==> config.mk <==
export PLATFORM = asap7
export DESIGN_NAME = uart_pc_reporter
export DESIGN_NICKNAME = d
export VERILOG_FILES = /design/src/rtl/uart_pc_reporter.sv
export SDC_FILE = /design/constraint.sdc
export NUM_CORES = 1
export LEC_CHECK = 0
export CORE_UTILIZATION = 60
export CORNER = BC
export DETAILED_ROUTE_END_ITERATION = 6
export DONT_BUFFER_PORTS = 1
export GPL_TIMING_DRIVEN = 0
export MAX_ROUTING_LAYER = M5
export PLACE_DENSITY = 0.78
export SYNTH_ARGS = -nofsm -noshare
export SYNTH_HDL_FRONTEND = slang
export SYNTH_SLANG_ARGS = --single-unit
==> constraint.sdc <==
# times in ps, capacitances in fF
create_clock -name clk -period 150 [get_ports clk]
set_input_delay 15 -clock clk [delete_from_list [all_inputs] [get_ports clk]]
set_output_delay 15 -clock clk [all_outputs]
set_load 0.5 [all_outputs]
==> src/rtl/uart_pc_reporter.sv <==
// Frames PC_plus_1 as HEADER, PC high byte, PC low byte [, XOR checksum] into the UART TX FIFO.
// Optional checksum byte is enabled with `define REPORT_CHECKSUM_EN.
module uart_pc_reporter #(
    parameter int          PC_WIDTH = 10,
    parameter logic [7:0]  HEADER   = 8'hA5
) (
    input  logic                clk,
    input  logic                reset,
    input  logic                report,
    input  logic [PC_WIDTH-1:0] pc,
    input  logic                tx_full,
    output logic                wr,
    output logic [7:0]          w_data,
    output logic                busy,
    output logic                done
);

    typedef enum logic [2:0] {
        IDLE,
        HDR,
        PCH,
        PCL,
        CHK,
        DONE
    } state_t;

    state_t                state;
    state_t                state_nxt;
    logic [PC_WIDTH-1:0]   pc_q;
    logic [15:0]           pc_ext;

    assign pc_ext = 16'(pc_q);

    always_ff @(posedge clk or negedge reset) begin
        if (!reset) begin
            state <= IDLE;
            pc_q  <= '0;
        end else begin
            state <= state_nxt;
            if (state == IDLE && report) begin
                pc_q <= pc;
            end
        end
    end

    // Byte states advance only on an edge where the FIFO actually takes the byte.
    always_comb begin
        state_nxt = state;
        wr        = 1'b0;
        w_data    = 8'h00;
        busy      = 1'b1;
        done      = 1'b0;
        unique case (state)
            IDLE: begin
                busy = 1'b0;
                if (report) begin
                    state_nxt = HDR;
                end
            end
            HDR: begin
                w_data = HEADER;
                wr     = !tx_full;
                if (!tx_full) begin
                    state_nxt = PCH;
                end
            end
            PCH: begin
                w_data = pc_ext[15:8];
                wr     = !tx_full;
                if (!tx_full) begin
                    state_nxt = PCL;
                end
            end
            PCL: begin
                w_data = pc_ext[7:0];
                wr     = !tx_full;
                if (!tx_full) begin
`ifdef REPORT_CHECKSUM_EN
                    state_nxt = CHK;
`else
                    state_nxt = DONE;
`endif
                end
            end
            CHK: begin
`ifdef REPORT_CHECKSUM_EN
                w_data = HEADER ^ pc_ext[15:8] ^ pc_ext[7:0];
                wr     = !tx_full;
                if (!tx_full) begin
                    state_nxt = DONE;
                end
`else
                state_nxt = IDLE;
`endif
            end
            DONE: begin
                done      = 1'b1;
                state_nxt = IDLE;
            end
            default: begin
                busy      = 1'b0;
                state_nxt = IDLE;
            end
        endcase
    end

endmodule

==> results.txt, run 1 <==
The area fraction in compound gates after synthesis is approximately a fifth. Clock tree synthesis found a total of 13 sinks. The number of primary I/O pins came out at 25.

The die outline width came out at about 6.1 µm. The tree is rooted in a BUFx2. The number of max-slew violations in the final report is 0.

Final hold analysis gives a worst-case slack of 2.05 ps. Setup repair after global routing could not meet its margin everywhere. The post-route clock skew came out at roughly 2 ps. The count of distinct cell types in the synthesized netlist came out at 17. The final weighted congestion in routability-driven placement is 0.540. The cell count after synthesis is between 70 and 80. Dividing the detail-routed wire length by the instance count gives approximately 1.9 µm. The HPWL reported at the end of detailed placement is 126 µm. Of the cells placed in the final design, the portion with a size suffix greater than 1 is 52.1%. The flow ran to the end, but the final reports show violations. The total of buffers placed on input and output ports is 0. The relative slew slack came out at 87.1%.

The detailed router finished its first iteration with 13 violations. The highest attainable clock frequency came out at around 6300 MHz. The setup-violating endpoint count in the final report is 19. The number of global-route vias before repair is 868. The top fanout value on the critical path is 5.

The placed standard-cell area came out at about 12 µm². Once the floorplan was initialized, standard cells occupied between 60 and 70% of the core. In the routed design, unresolved DRC markers number 0. Fill cells in the final layout number 30. The maximum number of pins on one net before global-route repair came out at 14.

The depth of the CTS H-tree is 1. The count of inserted antenna diode cells came out at 0. The final period demand of the worst path came out at ~160 ps. The worst-case clock buffer depth came out at 2. The die height is 6.12 µm. The final hold violation count is 0. The clock transition at the register clock pins on the worst setup and hold paths after CTS came out at 18 ps. The actual transition at the worst max-transition pin came out at a little over 40 ps. The total wire length came out at 283 µm. After Yosys synthesis, XOR and XNOR cells account for 0% of the synthesized area. The worst supply voltage drop on vdd is between 15000 and 20000 µV.

After Yosys synthesis, and, or, nand and nor cells account for 22.6% of the synthesized area. The final net count is 136. The clock tree from TritonCTS is built. The leakage power summed over all cells is approximately 0.0073 µW. The worst setup path is captured at an output port. The adder and majority gate portion of the synthesized area is 0%. Of all cell types, the one taking the most synthesized area is DFFASRHQNx1. The data arrival time of the critical path came out at ~140 ps. The floorplan die area is 37.5 µm². The sequential area share after synthesis is between 40 and 50%.

The number of buffers added by the clock tree synthesis step came out at 3. The period utilization came out at 106%. The path class of the tightest hold or removal check is input pin to flop. The wire length of the first global-routing pass is approximately 420 µm. The initialized floorplan defines 14 standard-cell rows. Data on the critical path is required at its endpoint by approximately 140 ps. The vias per cell came out at 5.85. The area share of the leading cell type in the synthesized netlist is 48.3%. The flip-flop and latch count after synthesis came out at 13.

The global routing usage summed across all routing layers is approximately 13%. The count of max-cap constraint violations is 0. The worst setup path is launched from a flop. The checks that failed: negative setup slack. Ranked by total cell area, the synthesized netlist is headed by DFFASRHQNx1 48%, NOR2x1 12%, AO21x2 10%. The sum of overflow across all layers after global routing came out at 0. After synthesis, the largest family of logic cells by area is simple AND/OR/NAND/NOR gates. For this run, the number of Yosys warnings is 1. The overall via count from detail_route came out at a little under 900.

The clock latency on the worst-skew pair came out at 31 ps. The setup slack of the critical path after layout came out at -9.20 ps. The iteration count of the initial detailed-routing pass is 3. After floorplanning, the core was sized to cover around 15 µm². The area of all placed cells without fillers is ~15 µm². The mean post-synth cell area came out at around 0.14 µm².

The synthesized area came out at about 10 µm². The setup path with the least slack is of type flop to output port. The power per cell area is 56600 nW/µm². The area overhead of the layout relative to synthesis came out at 43.9%. The detail route stage leaves a number of antenna-violating nets equal to 0.
## logic make-up after synthesis
family | count (synthesis)
AO/OA/AOI/OAI | 21
buffers and inverters | 11
flip-flops | 13
other | 1
AND/OR/NAND/NOR | 26
## power breakdown
group	internal (µW)	switching (µW)	total (µW)
combinational	267	213	479
sequential	218	54.4	272
clock	35.5	43.7	79.2
## flip-flops by register name, indices dropped and copies added (netlist names)
| name | flops |
|---|---|
| state | 3 |
| pc_q | 10 |
## synthesized netlist by cell type, drive strengths merged
| cell | number |
|---|---|
| DFFASRHQN | 13 |
| NOR2 | 14 |
| AND4 | 2 |
| AOI21 | 2 |
| OR3 | 2 |
| OA211 | 1 |
| BUF | 4 |
| AND3 | 4 |
| INV | 7 |
| NAND2 | 3 |
| AO21 | 11 |
| AND2 | 1 |
| TIEHI | 1 |
| OA21 | 7 |
## final timing paths
path                                from   endpoint  slack (ps)  cells past startpoint
worst max-delay path            state[0]  w_data[3]          -9                      3
worst max register to register  state[0]    pc_q[7]          -7                      5
worst min register to register   pc_q[9]    pc_q[9]          55                      2
max in group asynchronous          reset    pc_q[7]         131                      3
min in group asynchronous          reset    pc_q[9]           8                      3
worst min-delay path             tx_full   state[1]           2                      3
## cell usage in the layout (no fill, tap or decap), types with 2 or more instances in the layout
master / Yosys / final
NAND2x1: 3 / 3
BUFx2: 1 / 31
AND3x1: 4 / 4
AND4x1: 2 / 2
BUFx6f: 2 / 5
BUFx3: 1 / 5
NOR2x1: 14 / 14
AO21x2: 10 / 10
DFFASRHQNx1: 13 / 13
INVx1: 7 / 5
AOI21x1: 2 / 2
OA21x2: 7 / 7
TIEHIx1: 1 / 13
## critical path, cell delays in order, from the launching register on
cell	delay (ps)
DFFASRHQNx1	50
BUFx6f	20
OR3x2	30
NOR2x1	11
## metal layers
layer / wire length (µm) / GRT usage (%) / vias up
M5: 20 / 4.25 / 0
M2: 68 / 16.8 / 439
M1: - / - / 320
M4: 42 / 4.37 / 20
M3: 152 / 22.3 / 93
M7: 0 / - / -
M6: 0 / - / 0
## cell type report
cell class | instances | area [µm²] | area share, %
Tap cell | 28 | 0.816 | 5.56
Buffer | 4 | 0.583 | 3.97
Multi-Input combinational cell | 47 | 4.55 | 31.0
Tie cell | 13 | 0.569 | 3.87
Clock buffer | 4 | 0.292 | 1.99
Sequential cell | 13 | 4.93 | 33.6
Inverter | 7 | 0.394 | 2.68
Timing Repair Buffer | 33 | 2.55 | 17.4
## per-stage QoR
| stage | utilization, % | worst slack [ps] | cells | TNS (ps) | power [µW] |
|---|---|---|---|---|---|
| after floorplan | - | 16.3 | 84 | 0 | 602 |
| after global placement | 75.4 | 8.41 | 112 | 0 | 628 |
| after detailed placement | 75.4 | 8.32 | 112 | 0 | 631 |
| after CTS | 94.5 | -2.96 | 148 | -10.5 | 790 |
| after global routing | 95.9 | -12.1 | 149 | -127 | 849 |
| final | 95.9 | -9.20 | 149 | -89.0 | 831 |
## what timing repair did
action                                 in CTS  in global routing
endpoints found under the hold margin      25                  3
hold buffers                               26                  1
pin swaps                                   1                  3
setup buffers                               5                  0
gates resized for setup                     9                  5
setup endpoints to repair                  10                 14
cloned                                      1                  1
No activity file was read; power rests on OpenSTA's default activity.
==> run 2, diff against run 1 <==
--- a/config.mk
+++ b/config.mk
@@ -5,6 +5,7 @@
 export SDC_FILE = /design/constraint.sdc
 export NUM_CORES = 1
 export LEC_CHECK = 0
+export CORE_MARGIN = 1.2
 export CORE_UTILIZATION = 60
 export CORNER = BC
 export DETAILED_ROUTE_END_ITERATION = 6
==> constraint.sdc (replaced) <==
# times in ps, capacitances in fF
create_clock -name clk -period 180 [get_ports clk]
set_input_delay 18 -clock clk [delete_from_list [all_inputs] [get_ports clk]]
set_output_delay 18 -clock clk [all_outputs]
set_load 0.5 [all_outputs]
==> run 2 against run 1 <==
The run now ends clean. First-iteration DRC count increased by 46%. Critical path depth unchanged. Total power decreased by 18%. Largest power group unchanged. Setup slack improved by 12 ps. Worst hold slack got worse by 0.96 ps.
==> results.txt, run 2 (same netlist as run 1, synthesis figures left out) <==
The wire length of the first global-routing pass is 383 µm (was 418 µm). Chain of cells forming the critical path: INVx1 > OR3x1 > NOR2x1 (was BUFx6f > OR3x2 > NOR2x1). The overall via count from detail_route is 846 (was 872).

The end point of the most critical hold path is pc_q[2] (was state[1]). The number of flip-flops under the largest register name is 10 (unchanged). The total routed wire length on the M2 layer is 71 µm (was 68 µm). The final worst hold slack is 1.09 ps (was 2.05 ps). The number of sinks handled by clock tree synthesis came out at 13 (unchanged). The placeable core region is 15.3 µm² (unchanged). The total instance count after detailed placement came out at 112 (unchanged).

The switching share of power came to 35.2% (was 37.4%). The combinational power share is 52.6% (was 57.7%). The global routing usage summed across all routing layers is 9.34% (was 12.8%). The final weighted congestion in routability-driven placement came out at 0.479 (was 0.540). The filler cell count in the final layout was 49 (was 30). The peak per-stage delay on the critical path came out at 58 ps (was 50 ps). The data required time of the critical path is 162 ps (was 135 ps). The critical path's top delay family is flip-flops (unchanged). The initial core utilization came out at 66.7% (unchanged). The number of max-slew violations in the final report came out at 0 (unchanged). The sum of internal, switching and leakage power is 681 µW (was 831 µW).

The total internal power came to 442 µW (was 520 µW). The clock latency on the worst-skew pair is 31 ps (about the same). The die height is 6.52 µm (was 6.12 µm). The HPWL reported at the end of detailed placement was 133 µm (was 126 µm). The DRC violation count after routing came out at 0 (unchanged). The power per cell area came out at 48600 nW/µm² (was 56600 nW/µm²). The final period demand of the worst path came out at 178 ps.

The worst supply voltage drop on vdd was 13100 µV (was 15000 µV). The register ranked first by flip-flop count is pc_q (unchanged). The cell depth of the worst min-delay path came out at 2 (was 3). The count of non-filler cells in the finished layout came out at 143 (was 149).

The reg-to-reg critical path startpoint is state[2] (was state[0]). The routed wire length on M3 came to 121 µm (was 152 µm). The count of max-cap constraint violations came to 0 (unchanged).

The period utilization came out at a little over nine tenths. The final hold violation count is 0 (unchanged). The final net count is 130 (was 136).

The post-detailed-route wirelength per cell is 1.69 µm (was 1.90 µm). Commonest cells after routing, fill and taps aside: 28 x BUFx2, 14 x NOR2x1, 13 x DFFASRHQNx1, 13 x TIEHIx1, 10 x AO21x2 (was 31 x BUFx2, 14 x NOR2x1, 13 x DFFASRHQNx1, 13 x TIEHIx1, 10 x AO21x2). The leading cell type in the layout, fill and taps excluded is BUFx2 (unchanged). The clock transition at the register clock pins on the worst setup and hold paths after CTS came out at 20 ps (was 18 ps). The critical path launch point type is a flop (unchanged). Registers with the highest flip-flop counts: pc_q (10), state (3) (unchanged). The setup-violating endpoint count in the final report came out at 0 (was 19). The depth of the CTS H-tree came to 1 (unchanged). The reg-to-reg critical path endpoint is pc_q[4] (was pc_q[7]). The area of all placed cells without fillers is 14.0 µm² (was 14.7 µm²). The number of placement rows was 14 (unchanged). The clock tree from TritonCTS is built (unchanged). The area overhead of the layout relative to synthesis was 37.3% (was 43.9%). The number of design-rule violations left by the first detailed-router iteration is 19 (was 13).

The post-route clock skew was 2.88 ps (was 2.06 ps). The iteration count of the initial detailed-routing pass came out at 2 (was 3). The power dissipated by switching net loads is 240 µW (was 311 µW). The data arrival time of the critical path came out at 160 ps (was 144 ps).

The placed standard-cell area is 11.5 µm² (unchanged). The number of gates resized after CTS is 0 (was 9). The top fanout value on the critical path came out at 6 (was 5). The clock root buffer master is BUFx2 (unchanged). The vias per cell is 5.92 (was 5.85). The actual transition at the worst max-transition pin came to 41.9 ps (was 41.4 ps). The die outline width came out at 6.52 µm (was 6.12 µm). The floorplan die area is 42.6 µm² (was 37.5 µm²). The highest attainable clock frequency is between 5000 and 6000 MHz. The leakage power summed over all cells came out at 0.00669 µW (was 0.00729 µW). The total wire length was 242 µm (was 283 µm). The slowest library cell on the worst path is DFFASRHQNx1 (unchanged). The wire length on M4 is 32 µm (was 42 µm).

The share of final-layout standard cells stronger than drive strength 1 came out at 47.0% (was 52.1%). The sum of overflow across all layers after global routing came out at 0 (unchanged). The worst-case clock buffer depth is 2 (unchanged). The relative slew slack came to 86.9% (was 87.1%). The number of global-route vias before repair came to 812 (was 868).

The path type of the worst setup path is flop to output port (unchanged). The final cell utilization of the core came out at 91.5% (was 95.9%). Outcome: complete, no violations (was finished with violations). The maximum number of pins on one net before global-route repair came out at 11 (was 14). The total of buffers placed on input and output ports is 0 (unchanged). The sort of element at the end of the critical path is an output port (unchanged). The area of the multi-input gates is 4.48 µm² (was 4.55 µm²). The clock share of power is 14.4% (was 9.5%). The number of buffers added by the clock tree synthesis step came out at 3 (unchanged). The share of total power in sequential cells came to 33.0% (was 32.8%). The number of primary I/O pins is 25 (unchanged). The worst min-delay path category is input pin to flop (unchanged). The post-detailed-route count of antenna-violating nets is 0 (unchanged). The worst reg2reg path depth was 4 (was 5).

The worst setup slack for register-to-register paths came out at 23 ps (was -7 ps). The count of inserted antenna diode cells came out at 0 (unchanged). The buffers plus inverters on the worst setup path came out at 1 (unchanged). The worst min-delay path startpoint was pc[2] (was tx_full). The sequential cell area in the final layout is 4.93 µm² (unchanged).
-- run 2: cell type report --
class | instances | share of cell area (%)
multi-input combinational | 47 | 31.9
sequential | 13 | 35.2
buffer | 4 | 3.23
timing repair buffer | 27 | 14.4
clock buffer | 4 | 3.23
inverter | 7 | 2.19
tie | 13 | 4.06
tap | 28 | 5.83
-- run 2: per-layer routing --
metal	vias to the layer above	part of all wire (%)	track usage, %
M7	-	0	-
M6	0	0	-
M5	0	6.6	2.87
M4	19	13	3.10
M3	84	50	15.4
M2	435	29	13.4
M1	308	-	-
-- run 2: worst max-delay path by stage --
stage,start,end,slack [ps],depth (start not counted)
floorplan,state[2],pc_q[0],46,3
global placement,state[2],w_data[6],38,3
detailed placement,state[2],w_data[6],37,3
CTS,state[2],w_data[6],1,3
global route,state[2],w_data[3],-3,3
finish,state[2],w_data[4],2,3
-- run 2: worst reg2reg max path, delay by kind of cell, from the launching register on --
kind	cells	stage delay, ps
DFF	1	58
buffers and inverters	2	34
and+or+nand+nor	1	32
AOI/OAI and AO/OA	1	20
-- run 2: power groups by stage --
stage | sequential [µW] | clock, µW | combinational, µW
after CTS | 224 | 97.0 | 339
after global placement | 225 | 0 | 299
after floorplan | 223 | 0 | 279
final | 225 | 98.3 | 358
after detailed placement | 227 | 0 | 300
after global routing | 228 | 100 | 377
-- run 2: per-stage QoR --
stage                     setup slack (ps)  setup TNS [ps]
after global routing                 -3.12           -8.88
final                                 2.46               0
after global placement                38.1               0
after CTS                             1.41               0
after detailed placement              37.3               0
after floorplan                       46.3               0
-- run 2: repair_timing --
action / in CTS / in global routing
hold buffers: 22 / 2
hold endpoints to repair: 25 / 2
setup buffers: 0 / 3
setup endpoints to repair: 0 / 3
==> run 3, diff against run 2 <==
--- a/config.mk
+++ b/config.mk
@@ -6,13 +6,13 @@
 export NUM_CORES = 1
 export LEC_CHECK = 0
 export CORE_MARGIN = 1.2
-export CORE_UTILIZATION = 60
+export CORE_UTILIZATION = 55
 export CORNER = BC
 export DETAILED_ROUTE_END_ITERATION = 6
 export DONT_BUFFER_PORTS = 1
 export GPL_TIMING_DRIVEN = 0
 export MAX_ROUTING_LAYER = M5
-export PLACE_DENSITY = 0.78
+export PLACE_DENSITY = 0.73
 export SYNTH_ARGS = -nofsm -noshare
 export SYNTH_HDL_FRONTEND = slang
 export SYNTH_SLANG_ARGS = --single-unit
==> run 3 against run 2 <==
Sequential power shrank 2%. Non-clock buffer count fell by 4. Combinational power is 11% lower. Via count is 12% lower. Routed wire length is 22% lower. Setup slack better by 7.8 ps.
==> results.txt, run 3 (same netlist as run 1, synthesis figures left out) <==
Outcome: complete, no violations (unchanged). The leakage power summed over all cells came to 0.00616 µW (was 0.00669 µW). The number of max-slew violations in the final report is 0 (unchanged). The buffers plus inverters on the worst setup path came out at 2 (was 1). Chain of cells forming the critical path: BUFx2 > INVx1 > AO21x1 > AOI21x1 (was INVx1 > OR3x1 > NOR2x1). The final period demand of the worst path came out at 170 ps (was 178 ps). The total instance count after detailed placement came out at 114 (was 112). The final net count came to 126 (was 130). The peak per-stage delay on the critical path is 44 ps (was 58 ps).

The final weighted congestion in routability-driven placement came out at 0.468 (was 0.479). The vias per cell came out at 5.30 (was 5.92). The number of sinks handled by clock tree synthesis is 13 (unchanged). The routed wire length on M3 is 82 µm (was 121 µm). The die outline width came out at 6.71 µm (was 6.52 µm). The area overhead of the layout relative to synthesis came out at 33.1% (was 37.3%). The iteration count of the initial detailed-routing pass is 2 (unchanged). Setup repair after global routing left no endpoint under its margin. The number of design-rule violations left by the first detailed-router iteration came to 17 (was 19). The number of buffers added by the clock tree synthesis step is 3 (unchanged). The initial core utilization came out at 59.8% (was 66.7%). The floorplan die area is 45.0 µm² (was 42.6 µm²).

The data required time of the critical path is 162 ps (about the same). The sort of element at the end of the critical path was an output port (unchanged). The capturing element of the worst setup path is w_data[0] (was w_data[4]). The share of final-layout standard cells stronger than drive strength 1 was 45.0% (was 47.0%). The setup slack of the critical path after layout is 10.3 ps (was 2.46 ps). The number of flip-flops under the largest register name came out at 10 (unchanged). The number of placement rows is 15 (was 14). The number of primary I/O pins came out at 25 (unchanged). The data arrival time of the critical path came out at 152 ps (was 160 ps).

The worst supply voltage drop on vdd came out at 11000 µV (was 13100 µV). Registers with the highest flip-flop counts: pc_q (10), state (3) (unchanged). The count of inserted antenna diode cells is 0 (unchanged). The period utilization is 94.3% (was 98.6%). The worst reg2reg path depth was 4 (unchanged).

The path type of the worst setup path is flop to output port (unchanged). The filler cell count in the final layout is 82 (was 49). The clock transition at the register clock pins on the worst setup and hold paths after CTS is 17 ps (was 20 ps).

The total routed wire length on the M2 layer came out at 65 µm (was 71 µm). The wire length on M4 came out at 24 µm (was 32 µm). The minimum setup slack after placement is 36.2 ps (was 37.3 ps). The highest attainable clock frequency came out at 5890 MHz (was 5630 MHz).

The relative slew slack came out at 87.2% (was 86.9%). The die height came out at 6.71 µm (was 6.52 µm). The reg-to-reg critical path startpoint was state[2] (unchanged).

The critical path's top delay family is buffers and inverters (was flip-flops). The setup-violating endpoint count in the final report is 0 (unchanged). The leading cell type in the layout, fill and taps excluded is BUFx2 (unchanged). The count of non-filler cells in the finished layout is 141 (was 143). The depth of the CTS H-tree came out at 1 (unchanged). The total wire length came to 188 µm (was 242 µm). The number of global-route vias before repair came out at 734 (was 812). The clock latency on the worst-skew pair came out at 30 ps (was 31 ps).

The power per cell area is 44400 nW/µm² (was 48600 nW/µm²). The worst setup slack for register-to-register paths came out at 30 ps (was 23 ps). The worst min-delay path category is input pin to flop (unchanged).

The clock root buffer master is BUFx2 (unchanged). The placeable core region is 17.1 µm² (was 15.3 µm²). The final cell utilization of the core came out at 79.7% (was 91.5%).

The clock tree from TritonCTS is built (unchanged). The worst-case clock buffer depth is 2 (unchanged). The total of buffers placed on input and output ports is 0 (unchanged).

The register ranked first by flip-flop count is pc_q (unchanged). The cell count along the critical path came out at 4 (was 3). The top fanout value on the critical path is 10 (was 6). The slowest library cell on the worst path is DFFASRHQNx1 (unchanged). The post-detailed-route wirelength per cell came out at 1.33 µm (was 1.69 µm). The sum of internal, switching and leakage power is 604 µW (was 681 µW). Commonest cells after routing, fill and taps aside: 27 x BUFx2, 14 x NOR2x1, 13 x DFFASRHQNx1, 13 x TIEHIx1, 10 x AO21x2 (was 28 x BUFx2, 14 x NOR2x1, 13 x DFFASRHQNx1, 13 x TIEHIx1, 10 x AO21x2). The maximum number of pins on one net before global-route repair came out at 14 (was 11).

The HPWL reported at the end of detailed placement came to 131 µm (was 133 µm). The number of gates resized after CTS came out at 0 (unchanged). The reg-to-reg critical path endpoint is pc_q[8] (was pc_q[4]). The overall via count from detail_route came out at 747 (was 846).

The total negative slack for setup checks came out at 0 ps (unchanged). The DRC violation count after routing came out at 0 (unchanged). The post-route clock skew came to 1.61 ps (was 2.88 ps). The origin of the worst setup path is state[1] (was state[2]). The wire length of the first global-routing pass is 297 µm (was 383 µm). The global routing usage summed across all routing layers was 7.08% (was 9.34%). The count of max-cap constraint violations came out at 0 (unchanged).

The sum of overflow across all layers after global routing came to 0 (unchanged). The post-detailed-route count of antenna-violating nets is 0 (unchanged). The critical path launch point type is a flop (unchanged). The final hold violation count came out at 0 (unchanged). The actual transition at the worst max-transition pin is 40.8 ps (was 41.9 ps).
-- run 3: cell count changes in the layout (fill, tap and decap cells not counted) --
| cell | previous run | this run |
|---|---|---|
| BUFx12 | 1 | 0 |
| BUFx3 | 4 | 2 |
| BUFx2 | 28 | 27 |
-- run 3: power breakdown --
| part | total (µW) | internal [µW] | switching [µW] |
|---|---|---|---|
| combinational | 320 | 176 | 144 |
| sequential | 220 | 182 | 38.9 |
| clock | 63.9 | 29.5 | 34.4 |
| total | 604 | 387 | 217 |
-- run 3: what timing repair did --
| item | 4_1_cts | 5_1_grt |
|---|---|---|
| hold buffers | 15 | 7 |
| setup buffers | 0 | 1 |
| endpoints found under the hold margin | 25 | 9 |
| endpoints found under the setup margin | 0 | 3 |
-- run 3: per-stage QoR --
stage / hold WS [ps] / cell area [µm²]
2_1_floorplan: 1.10 / 10.7
3_3_place_gp: 1.35 / 11.6
3_5_place_dp: 1.40 / 11.6
4_1_cts: 0.641 / 13.0
5_1_grt: 0.196 / 13.6
6_report: 0.950 / 13.6
-- run 3: area by class of cell --
type                       count  area (µm²)  share of cell area (%)
inverter                       7       0.306                    2.25
clock buffer                   4       0.292                    2.15
multi-input combinational     47        4.48                    32.9
buffer                         4       0.452                    3.33
tap                           30       0.875                    6.44
sequential                    13        4.93                    36.3
tie                           13       0.569                    4.18
timing repair buffer          23        1.69                    12.4
-- run 3: worst min-delay path by stage --
stage          start       to  cells after the start
2_1_floorplan  reset  pc_q[0]                      0
3_3_place_gp   reset  pc_q[6]                      0
3_5_place_dp   reset  pc_q[2]                      0
4_1_cts        reset  pc_q[4]                      2
5_1_grt        pc[1]  pc_q[1]                      2
6_report       pc[1]  pc_q[1]                      2
-- run 3: layer usage --
| layer | vias to the layer above | global-route usage [%] | part of all wire [%] |
|---|---|---|---|
| M7 | - | - | 0 |
| M6 | 0 | - | 0 |
| M5 | 0 | 2.89 | 8.5 |
| M4 | 17 | 2.42 | 13 |
| M3 | 46 | 10.8 | 44 |
| M2 | 384 | 10.5 | 35 |
| M1 | 300 | - | - |
